$ cat src/rtl/bram_stream_reader.sv
// bram_stream_reader: issues sequential word reads on a BRAM port with one-cycle registered
// read data and presents the returned words as a valid/ready stream. Reads are only issued
// while the output FIFO has room for every word already requested, so backpressure can
// never overflow the FIFO even though data arrives one cycle after the request.
module bram_stream_reader #(
   parameter int unsigned LEN_W      = 16,
   parameter int unsigned FIFO_DEPTH = 4
) (
   input  logic             clk,
   input  logic             rst,
   input  logic             start,
   input  logic [31:0]      base_addr,
   input  logic [LEN_W-1:0] len,
   output logic             busy,
   output logic             done,
   output logic [31:0]      bram_addr,
   output logic             bram_en,
   output logic [3:0]       bram_wen,
   output logic [31:0]      bram_din,
   input  logic [31:0]      bram_dout,
   output logic [31:0]      m_data,
   output logic             m_valid,
   input  logic             m_ready,
   output logic             m_last
);

   localparam int unsigned PTR_W = (FIFO_DEPTH > 1) ? $clog2(FIFO_DEPTH) : 1;
   // Wide enough for fifo count plus the one in-flight read.
   localparam int unsigned CNT_W = PTR_W + 2;
   localparam logic [CNT_W-1:0] DEPTH_C = CNT_W'(FIFO_DEPTH);

   typedef enum logic [1:0] {StIdle, StRead, StDrain, StDone} state_e;

   state_e             state_q, state_d;
   logic [31:0]        base_q;
   logic [LEN_W-1:0]   len_q;
   logic [LEN_W-1:0]   issued_q;
   logic [LEN_W-1:0]   accepted_q;
   logic [LEN_W-1:0]   len_m1;
   logic               inflight_q;

   logic [31:0]        fifo_mem [FIFO_DEPTH];
   logic [PTR_W-1:0]   wr_ptr_q, rd_ptr_q;
   logic [PTR_W:0]     count_q;

   logic [CNT_W-1:0]   credit_used;
   logic               accept_cmd;
   logic               issue;
   logic               last_issue;
   logic               push;
   logic               pop;

   // Issue/credit decode and handshake qualifiers.
   always_comb begin
      accept_cmd  = (state_q == StIdle) && start;
      len_m1      = len_q - LEN_W'(1);
      credit_used = CNT_W'(count_q) + CNT_W'(inflight_q);
      issue       = (state_q == StRead) && (issued_q < len_q) && (credit_used < DEPTH_C);
      last_issue  = issue && (issued_q == len_m1);
      push        = inflight_q;
      pop         = m_valid && m_ready;
   end

   // Output decode: BRAM request side, status and stream side.
   always_comb begin
      bram_en   = issue;
      bram_addr = issue ? (base_q + (32'(issued_q) << 2)) : 32'h0;
      bram_wen  = 4'b0000;
      bram_din  = 32'h0;
      busy      = (state_q == StRead) || (state_q == StDrain);
      done      = (state_q == StDone);
      m_valid   = (count_q != '0);
      // Gated so the stream reads zero while empty, including straight after reset.
      m_data    = m_valid ? fifo_mem[rd_ptr_q] : 32'h0;
      m_last    = m_valid && (accepted_q == len_m1);
   end

   // Next-state logic; DRAIN finishes on the handshake of the final word.
   always_comb begin
      state_d = state_q;
      unique case (state_q)
         StIdle: begin
            if (start) state_d = (len == '0) ? StDone : StRead;
         end
         StRead: begin
            if (last_issue) state_d = StDrain;
         end
         StDrain: begin
            if ((accepted_q == len_q) || (pop && (accepted_q == len_m1))) state_d = StDone;
         end
         StDone: begin
            state_d = StIdle;
         end
         default: state_d = StIdle;
      endcase
   end

   // State, command latch and transfer counters.
   always_ff @(posedge clk or posedge rst) begin
      if (rst) begin
         state_q    <= StIdle;
         base_q     <= 32'h0;
         len_q      <= '0;
         issued_q   <= '0;
         accepted_q <= '0;
         inflight_q <= 1'b0;
      end else begin
         state_q    <= state_d;
         inflight_q <= issue;
         if (accept_cmd) begin
            base_q     <= base_addr & 32'hFFFF_FFFC;
            len_q      <= len;
            issued_q   <= '0;
            accepted_q <= '0;
         end else begin
            if (issue) issued_q <= issued_q + LEN_W'(1);
            if (pop)   accepted_q <= accepted_q + LEN_W'(1);
         end
      end
   end

   // FIFO pointers and occupancy; simultaneous push and pop leaves the count unchanged.
   always_ff @(posedge clk or posedge rst) begin
      if (rst) begin
         wr_ptr_q <= '0;
         rd_ptr_q <= '0;
         count_q  <= '0;
      end else begin
         if (push) wr_ptr_q <= wr_ptr_q + PTR_W'(1);
         if (pop)  rd_ptr_q <= rd_ptr_q + PTR_W'(1);
         if (push && !pop)      count_q <= count_q + (PTR_W + 1)'(1);
         else if (!push && pop) count_q <= count_q - (PTR_W + 1)'(1);
      end
   end

   // FIFO storage captures the BRAM word returned for the previous cycle's request.
   always_ff @(posedge clk) begin
      if (push) fifo_mem[wr_ptr_q] <= bram_dout;
   end

endmodule

$ cat config.mk
export PLATFORM = ihp-sg13g2
export DESIGN_NAME = bram_stream_reader
export DESIGN_NICKNAME = d
export VERILOG_FILES = /design/src/rtl/bram_stream_reader.sv
export SDC_FILE = /design/constraint.sdc
export NUM_CORES = 1
export LEC_CHECK = 0
export ABC_AREA = 1
export BUFFER_PORTS_ARGS = -buffer_cell sg13g2_buf_4
export CORE_MARGIN = 20
export CORE_UTILIZATION = 58
export DETAILED_ROUTE_END_ITERATION = 8
export PLACE_DENSITY = 0.9
export REMOVE_ABC_BUFFERS = 1
export SKIP_LAST_GASP = 1
export SYNTH_ARGS = -nofsm -noshare
export SYNTH_HDL_FRONTEND = slang
export SYNTH_SLANG_ARGS = --single-unit
$ cat constraint.sdc
create_clock -name clk -period 2.97 [get_ports clk]
set_input_delay 0.1485 -clock clk [delete_from_list [all_inputs] [get_ports clk]]
set_output_delay 0.1485 -clock clk [all_outputs]
set_load 0.005 [all_outputs]
==> impl_metrics.csv, run 1 <==
group,metric,value,unit
place,port_buffers,148,
setup_path,critPathSlowestCell,"dfrbpq_2",
setup_path,endpoint,"bram_addr[31]",
sta,maxSlewViolCount,0,
synthesis,synth_top_area_share,0.488,
floorplan,num_rows,50,
global_route,grt_max_degree,9,
layout,final_nets,2001,
setup_path,critPathArrivalTime,2550,ps
place,place_ws,469,ps
drt,wl_metal2,25.1,mm
synthesis,synth_area_leaders,"dfrbpq_1, o21ai_1, nand2_1",
layout,num_antenna_cells,0,
cts,cts_buffers,32,
sta,fmax,0.371,GHz
synthesis,yosys-top-cells-count,"nand2_1, o21ai_1, dfrbpq_1",
place,place.gp.congestion,0.534,
cts,cts.sinks,216,
drt,drc,0,
sta,whs,16.9,ps
setup_path,cp_data_required_time,2820,ps
sta,setup_slack,272,ps
cts,cts_tree,"done",
global_route,grt_pass1_vias,10955,
floorplan,die_h,233,µm
sta,skew,8.92,ps
drt,final_antenna_net_count,0,
drt,vias_per_cell,5.75,
setup_path,timing.rr.end,"state_q[0]",
setup_path,r2r_cells,19,
setup_path,worstSetupStartpointType,"flop",
setup_path,cp_top_family,"simple AND/OR/NAND/NOR gates",
synthesis,yosysTopAreaCell,"dfrbpq_1",
cts,clk_pin_slew,30,ps
setup_path,worstSetupPathType,"flop to output pin",
floorplan,tap_cells,0,
sta,tightestPinTransition,459,ps
global_route,grt_pass1_wl,70.9,mm
drt,route.metal4.wl,1.88,mm
cts,clock_latency,300,ps
layout,drive_gt1_frac,0.108,
flow_run,drv_cap,0,
setup_path,crit_cells,21,
sta,max_slew_margin,0.817,
synthesis,ys_warn_count,1,
sta,period_share,0.908,
layout,areaGrowthSynthToFinish,22.7,%
min_path,hold_path_class,"primary input to flop",
floorplan,die_w,233,µm
drt,num_vias,11024,
synthesis,ys_seq_elements,216,
synthesis,synth_ff_type,"dfrbpq_1",
sta,setup_viol,0,
cts,clock_path_buffers,3,
floorplan,core_area,0.0365,mm²
power_and_ir_drop,vdd_drop_max,9.41,mV
drt,drt-wirelength-per-cell,23.2,µm
drt,route.metal3.wl,17.4,mm
setup_path,r2r-start,"len_q[0]",
setup_path,path_buf_inv,1,
setup_path,path_cells,"nand2_1 -> o21ai_1 -> nand2_1 -> nand2_1 -> nand3_1 -> nand2_1 -> nand3_1 -> nand2_1 -> nand3_1 -> nand2_1 -> nand2_2 -> nand2_1 -> nand2_1 -> nand2_1 -> nand2_1 -> a21oi_2 -> nand2_2 -> nor2_2 -> nand3_1 -> nor2b_1 -> buf_4",
layout,fill_cells,1626,
floorplan,dieArea,0.0544,mm²
setup_path,slowest_delay,230,ps
global_route,antenna_found_initial,0,
sta,finalCriticalPeriod,2700,ps
drt,dr.pass1.iters,5,
drt,drt_iter0_drc,726,
synthesis,synthDistinctLibCells,31,
synthesis,synth_seq_area_share,0.488,
setup_path,cp-startpoint,"issued_q[0]",
place,dp_hpwl,34.5,mm
power_and_ir_drop,p_total,12.9,mW
sta,tns,0,ps
run_status,status,"finished, final reports clean",
power_and_ir_drop,power.density,484,mW/mm²
setup_path,r2r_slack,520,ps
drt,routed_wl,44.4,mm
synthesis,synthCells,1557,
floorplan,start_util,0.594,
synthesis,syn_area,0.0217,mm²
sta,final-hold-violation-count,0,
global_route,overflow,0,
cts,htreeDepth,2,
power_and_ir_drop,p_leak,812,nW
setup_path,critPathMaxFanout,8,
cts,cts_root_buffer,"buf_8",
synthesis,syn_area_per_cell,13.9,µm²
setup_path,cp-end-kind,"output pin",
sta,fanout_violations,0,
floorplan,io_pins,189,
setup_path,cp_common_cell,"nand2_1",
global_route,grt_use_total,0.106,
synthesis,synth.most_common_cell,"nand2_1",
==> registers in the layout, indices dropped and copies added, names as in the netlist <==
signal	flops
accepted_q	16
issued_q	16
len_q	16
wr_ptr_q	2
state_q	2
rd_ptr_q	2
inflight_q	1
count_q	3
fifo_mem	128
base_q	30
==> layer usage <==
metal / vias up / global-route usage / share of wire
Metal1: 5711 / - / -
Metal2: 4933 / 0.291 / 0.57
Metal3: 378 / 0.150 / 0.39
Metal4: 2 / 0.000723 / 0.042
Metal5: - / 0 / 0.00025
==> kinds of logic after synthesis <==
kind of cell              Yosys count  synth area share
AOI/OAI and AO/OA                 348             0.147
xor gates and xnor gates           47            0.0315
buffers and inverters             305            0.0888
DFF                               216             0.488
muxes                              10           0.00837
other                               2          0.000670
and+or+nand+nor                   629             0.235
==> tightest hold or removal path, delay by kind of cell <==
kind	cells	cell delay, ps
buf+inv	1	60
simple gates	1	40
compound gates	1	40
==> through the flow <==
step,instance area [µm²],std cells,utilization
6_report,26600,1916,0.729
4_1_cts,26500,1907,0.726
3_5_place_dp,24900,1865,0.684
2_1_floorplan,22000,1605,-
5_1_grt,26600,1916,0.729
3_3_place_gp,24900,1865,0.684
==> layout by cell type (no fill, tap or decap), types with 14 or more instances in the layout <==
cell and n:
nor3_1 43, nand3_1 71, o21ai_1 228, xnor2_1 37, nor2_1 115, nor2b_1 14
buf_16 28, dfrbpq_1 214, nand2_1 265, tielo 38, nand2b_1 76, inv_1 188
tiehi 128, buf_4 148, a21oi_1 112, buf_1 117
==> worst min-delay path by stage <==
| stage | start | end | slack [ps] | depth (start not counted) |
|---|---|---|---|---|
| floorplan | base_addr[10] | base_q[10] | 250 | 2 |
| global placement | fifo_mem[0][19] | fifo_mem[0][19] | 270 | 2 |
| detailed placement | fifo_mem[0][8] | fifo_mem[0][8] | 280 | 2 |
| CTS | len[14] | len_q[14] | 0.3 | 3 |
| global route | base_addr[27] | base_q[27] | 2 | 3 |
| finish | len[5] | len_q[5] | 20 | 3 |
==> layout make-up <==
type / count / area [µm²] / share of cell area
timing repair buffer: 278 / 3200 / 0.120
tie: 166 / 1200 / 0.0453
clock buffer: 33 / 1390 / 0.0522
inverter: 189 / 1030 / 0.0389
multi-input combinational: 1034 / 9170 / 0.345
sequential: 216 / 10600 / 0.398
==> where the power goes <==
group	internal (mW)	total (mW)	switching, mW
combinational	1.90	4.23	2.33
clock	1.48	2.30	0.819
sequential	5.76	6.32	0.567
total	9.14	12.9	3.72
==> what timing repair did <==
item | CTS | global route
hold endpoints to repair | 9 | 3
hold buffers | 9 | 3
gates resized for setup | 0 | 6
setup buffers | 0 | 6
endpoints found under the setup margin | 0 | 10
Note: power is estimated with default switching activity, not from simulation.
==> run 2: changes to the inputs <==
Settings changed: PLACE_DENSITY 0.9 to 0.89.
==> impl_metrics.csv, run 2 (synthesis gave the netlist of run 1 again) <==
group,metric,value,unit
drt,final_antenna_net_count,0,
sta,final-hold-violation-count,0,
setup_path,cp_data_required_time,2820,ps
setup_path,cp-end-kind,"output pin",
layout,top_register,"fifo_mem",
drt,vias_per_cell,5.87,
layout,fill_cells,1648,
power_and_ir_drop,p_leak,806,nW
floorplan,die_h,233,µm
place,dp_hpwl,34.9,mm
place,port_buffers,148,
global_route,grt_pass1_wl,71.7,mm
place,place.gp.congestion,0.537,
place,dp_cells,1864,
floorplan,num_rows,50,
drt,route.metal3.wl,18.5,mm
sta,fanout_violations,0,
cts,htreeDepth,2,
flow_run,drv_cap,0,
drt,wl_metal2,25.0,mm
sta,period_share,0.903,
layout,mostFrequentLayoutCell,"nand2_1",
global_route,grt_use_total,0.108,
drt,drt-wirelength-per-cell,23.9,µm
layout,areaGrowthSynthToFinish,22.6,%
sta,max_slew_margin,0.829,
cts,clock_path_buffers,3,
layout,drive_gt1_frac,0.106,
floorplan,io_pins,189,
sta,finalCriticalPeriod,2680,ps
min_path,hold_path_class,"primary input to flop",
drt,drt_iter0_drc,797,
layout,num_antenna_cells,0,
drt,dr.pass1.iters,6,
global_route,grt_pass1_vias,10927,
global_route,overflow,0,
setup_path,worstSetupPathType,"flop to output pin",
cts,clk_pin_slew,30,ps
global_route,antenna_found_initial,0,
sta,maxSlewViolCount,0,
place,place_area,0.0249,mm²
power_and_ir_drop,vdd_drop_max,7.12,mV
setup_path,worstSetupStartpointType,"flop",
global_route,grt_max_degree,9,
cts,cts_root_buffer,"buf_8",
setup_path,critPathMaxFanout,8,
sta,fmax,0.373,GHz
setup_path,critPathArrivalTime,2530,ps
layout,reg.largest.list,"fifo_mem: 128 flops, base_q: 30 flops",
cts,clock_latency,310,ps
cts,cts.sinks,216,
drt,routed_wl,45.8,mm
floorplan,dieArea,0.0544,mm²
layout,final_cell_mix,"nand2_1, o21ai_1, dfrbpq_1",
layout,largest_register_ffs,128,
floorplan,core_area,0.0365,mm²
power_and_ir_drop,power.density,487,mW/mm²
sta,tightestPinTransition,429,ps
drt,drc,0,
cts,cts_buffers,32,
floorplan,start_util,0.594,
layout,stdcell_count,1917,
floorplan,die_w,233,µm
sta,setup_viol,0,
cts,cts_tree,"done",
floorplan,tap_cells,0,
sta,skew,16.6,ps
sta,whs,19.1,ps
run_status,status,"finished, final reports clean",
layout,final_nets,2002,
drt,num_vias,11250,
layout,design_area,0.0266,mm²
drt,route.metal4.wl,2.22,mm
-- run 2: cell types whose count changed in the layout (fill, tap and decap cells not counted), sizes merged --
cell / change
buf: +2
dlygate4sd3: -1
-- run 2: metrics by stage --
step,TNS (ps),power [mW],util,worst slack (ps)
after detailed placement,0,10.5,0.683,469
after CTS,0,12.9,0.725,86.7
final,0,12.9,0.728,288
after global placement,0,10.3,0.683,578
after global routing,-170,13.6,0.728,-46.5
after floorplan,-6520,8.84,-,-500
-- run 2: path summary, 6_finish.rpt --
check	start	endpoint	slack (ps)	cells past startpoint
max	issued_q[0]	bram_addr[30]	290	21
min	len[2]	len_q[2]	20	3
max reg2reg	len_q[0]	state_q[0]	540	21
min reg2reg	fifo_mem[1][17]	fifo_mem[1][17]	280	2
max in group asynchronous	rst	base_q[31]	1980	5
min in group asynchronous	rst	len_q[3]	150	2
-- run 2: where the power goes --
group | total (mW) | switching, mW | internal [mW]
Combinational | 4.30 | 2.40 | 1.90
Sequential | 6.32 | 0.564 | 5.76
Clock | 2.31 | 0.825 | 1.49
-- run 2: area by class of cell --
| class | count | area (µm²) | share of cell area |
|---|---|---|---|
| multi-input combinational | 1034 | 9160 | 0.345 |
| inverter | 189 | 1030 | 0.0389 |
| clock buffer | 33 | 1390 | 0.0522 |
| sequential | 216 | 10600 | 0.398 |
| timing repair buffer | 279 | 3200 | 0.120 |
| tie | 166 | 1200 | 0.0453 |
-- run 2: worst max-delay path: stages, from the launching register on --
cell	delay, ps
dfrbpq_2	230
nand2_1	100
o21ai_1	150
nand2_1	100
nand2_1	60
nand3_1	120
nand2_1	80
nand3_1	110
nand2_1	70
nand3_1	80
nand2_1	70
nand2_1	70
nand2_1	50
nand2_1	70
nand2_1	70
nand2_2	80
a21oi_2	150
nand2_2	140
nor2_2	130
a21oi_1	90
nor2_1	80
buf_4	110
-- run 2: what timing repair did --
action,in CTS,in global routing
setup buffers,0,9
hold buffers,9,2
gates resized for setup,0,4
endpoints found under the setup margin,0,11
endpoints found under the hold margin,9,2
-- run 2: routing by layer --
layer   GRT usage  part of all wire
Metal2      0.288              0.55
Metal5          0                 0
Metal4    0.00233             0.048
Metal3      0.158              0.40
==> run 3: changes to the inputs <==
Settings changed: CORE_MARGIN 20 to 24.
==> impl_metrics.csv, run 3 (synthesis gave the netlist of run 1 again) <==
group,metric,value,unit
power_and_ir_drop,switchingPower,3.72,mW
sta,fmax,0.368,GHz
power_and_ir_drop,comb_power_share,0.330,
layout,final_nets,1997,
power_and_ir_drop,intPower,9.13,mW
flow_run,drv_cap,0,
cts,clock_path_buffers,3,
global_route,grt_use_total,0.0980,
sta,setup_viol,0,
setup_path,cp_common_cell,"nand2_1",
setup_path,cp-end-kind,"output pin",
sta,max_slew_margin,0.834,
global_route,grt_pass1_wl,69.3,mm
floorplan,core_area,0.0365,mm²
layout,stdcell_count,1912,
layout,largest_register_ffs,128,
floorplan,start_util,0.594,
floorplan,die_w,241,µm
sta,finalCriticalPeriod,2720,ps
drt,drc,0,
setup_path,path_cells,"nand2_1 -> o21ai_1 -> nand2_1 -> nand2_1 -> nand3_1 -> nand2_1 -> nand3_1 -> nand2_1 -> nand3_1 -> nand2_2 -> nand2_1 -> nand2_1 -> nand2_1 -> nand2_1 -> nand2_2 -> a21oi_2 -> nand2_2 -> nor2_2 -> nor2_1 -> nor3_1 -> buf_4",
cts,clk_pin_slew,30,ps
drt,vias_per_cell,5.72,
power_and_ir_drop,switching_share,0.289,
layout,mostFrequentLayoutCell,"nand2_1",
global_route,grt_pass1_vias,10729,
floorplan,dieArea,0.0582,mm²
floorplan,num_rows,50,
setup_path,critPathSlowestCell,"dfrbpq_2",
layout,num_antenna_cells,0,
cts,cts_buffers,32,
cts,htreeDepth,2,
global_route,overflow,0,
place,port_buffers,148,
floorplan,tap_cells,0,
setup_path,path_buf_inv,1,
place,place.gp.congestion,0.539,
cts,cts_root_buffer,"buf_8",
layout,final_cell_mix,"nand2_1, o21ai_1, dfrbpq_1",
drt,final_antenna_net_count,0,
drt,num_vias,10946,
cts,cts.sinks,216,
drt,drt_iter0_drc,854,
setup_path,slowest_delay,230,ps
floorplan,die_h,241,µm
setup_path,critPathMaxFanout,8,
power_and_ir_drop,p_clk_frac,0.180,
sta,period_share,0.914,
global_route,antenna_found_initial,0,
setup_path,cp_data_required_time,2820,ps
layout,areaGrowthSynthToFinish,22.5,%
layout,drive_gt1_frac,0.108,
power_and_ir_drop,power.density,484,mW/mm²
run_status,status,"finished, final reports clean",
sta,tightestPinTransition,417,ps
sta,fanout_violations,0,
cts,clock_latency,310,ps
place,dp_hpwl,34.6,mm
setup_path,cp_top_family,"simple AND/OR/NAND/NOR gates",
global_route,grt_max_degree,9,
drt,drt-wirelength-per-cell,23.3,µm
power_and_ir_drop,vdd_drop_max,8.44,mV
layout,fill_cells,1651,
sta,skew,10.4,ps
power_and_ir_drop,pwr-share-seq,0.490,
drt,routed_wl,44.6,mm
power_and_ir_drop,p_leak,804,nW
setup_path,worstSetupPathType,"flop to output pin",
setup_path,critPathArrivalTime,2570,ps
setup_path,worstSetupStartpointType,"flop",
place,dp_cells,1859,
layout,reg.largest.list,"fifo_mem: 128 flops, base_q: 30 flops",
sta,maxSlewViolCount,0,
min_path,hold_path_class,"primary input to flop",
floorplan,io_pins,189,
sta,tns,0,ps
cts,cts_tree,"done",
drt,dr.pass1.iters,5,
layout,top_register,"fifo_mem",
sta,final-hold-violation-count,0,
[run 3: cell types whose count changed in the layout (fill, tap and decap cells not counted)]
cell / delta
nand2_1: -2
buf_1: -6
nand2_2: +2
dlygate4sd3_1: +1
nor3_2: +1
nor3_1: -1
[run 3: worst register-to-register path, stage by stage (launching register included)]
cell and delay [ps]:
dfrbpq_1 230, nor2_2 110, nand2_2 100, nor2_2 120, inv_4 50, nor2_2 80, nand2_2 70, nor2_2 100
nand2_2 90, nor2_2 120, nand2_2 90, nor2_2 110, nand2_2 90, nor2_2 120, nand2_2 100, o21ai_1 110
nand4_1 160, o21ai_1 180, nand4_1 150, nand2_1 50
[run 3: layout make-up]
cell class / instances / area, µm² / area share
sequential: 216 / 10600 / 0.399
multi-input combinational: 1034 / 9170 / 0.345
timing repair buffer: 274 / 3170 / 0.119
clock buffer: 33 / 1390 / 0.0523
tie: 166 / 1200 / 0.0454
inverter: 189 / 1030 / 0.0389
[run 3: repair_timing]
| action | in CTS | in global routing |
|---|---|---|
| gates resized for setup | 0 | 7 |
| setup endpoints to repair | 0 | 11 |
| hold endpoints to repair | 9 | 3 |
| setup buffers | 0 | 8 |
| hold buffers | 9 | 3 |
[run 3: worst paths after layout]
path	from	end	slack [ps]	cells after the start
setup / recovery	issued_q[0]	bram_addr[27]	250	21
hold / removal	len[4]	len_q[4]	20	3
setup reg to reg	len_q[0]	state_q[0]	630	19
hold reg to reg	fifo_mem[2][21]	fifo_mem[2][21]	290	2
max in group asynchronous	rst	accepted_q[10]	2030	5
min in group asynchronous	rst	base_q[19]	200	2
[run 3: power groups by stage]
stage	combinational (mW)	sequential, mW	clock [mW]
2_1_floorplan	2.67	6.17	0
3_3_place_gp	4.00	6.28	0
3_5_place_dp	4.16	6.32	0
4_1_cts	4.23	6.30	2.32
5_1_grt	4.75	6.40	2.42
6_report	4.25	6.30	2.31
[run 3: metrics by stage]
stage | setup WS (ps) | power (mW) | instance area (µm²) | utilization | hold WS [ps]
3_5_place_dp | 450 | 10.5 | 24900 | 0.682 | 279
5_1_grt | -61.4 | 13.6 | 26600 | 0.728 | 2.27
6_report | 254 | 12.9 | 26600 | 0.728 | 18.4
3_3_place_gp | 574 | 10.3 | 24900 | 0.682 | 275
2_1_floorplan | -500 | 8.84 | 22000 | - | 248
4_1_cts | 63.2 | 12.9 | 26400 | 0.724 | 0.488
[run 3: layer usage]
metal | vias to the layer above | global-route usage | wire (µm)
Metal1 | 5692 | - | -
Metal2 | 4954 | 0.259 | 25100
Metal3 | 298 | 0.145 | 18000
Metal4 | 2 | 0.00119 | 1470
Metal5 | - | 0 | 1
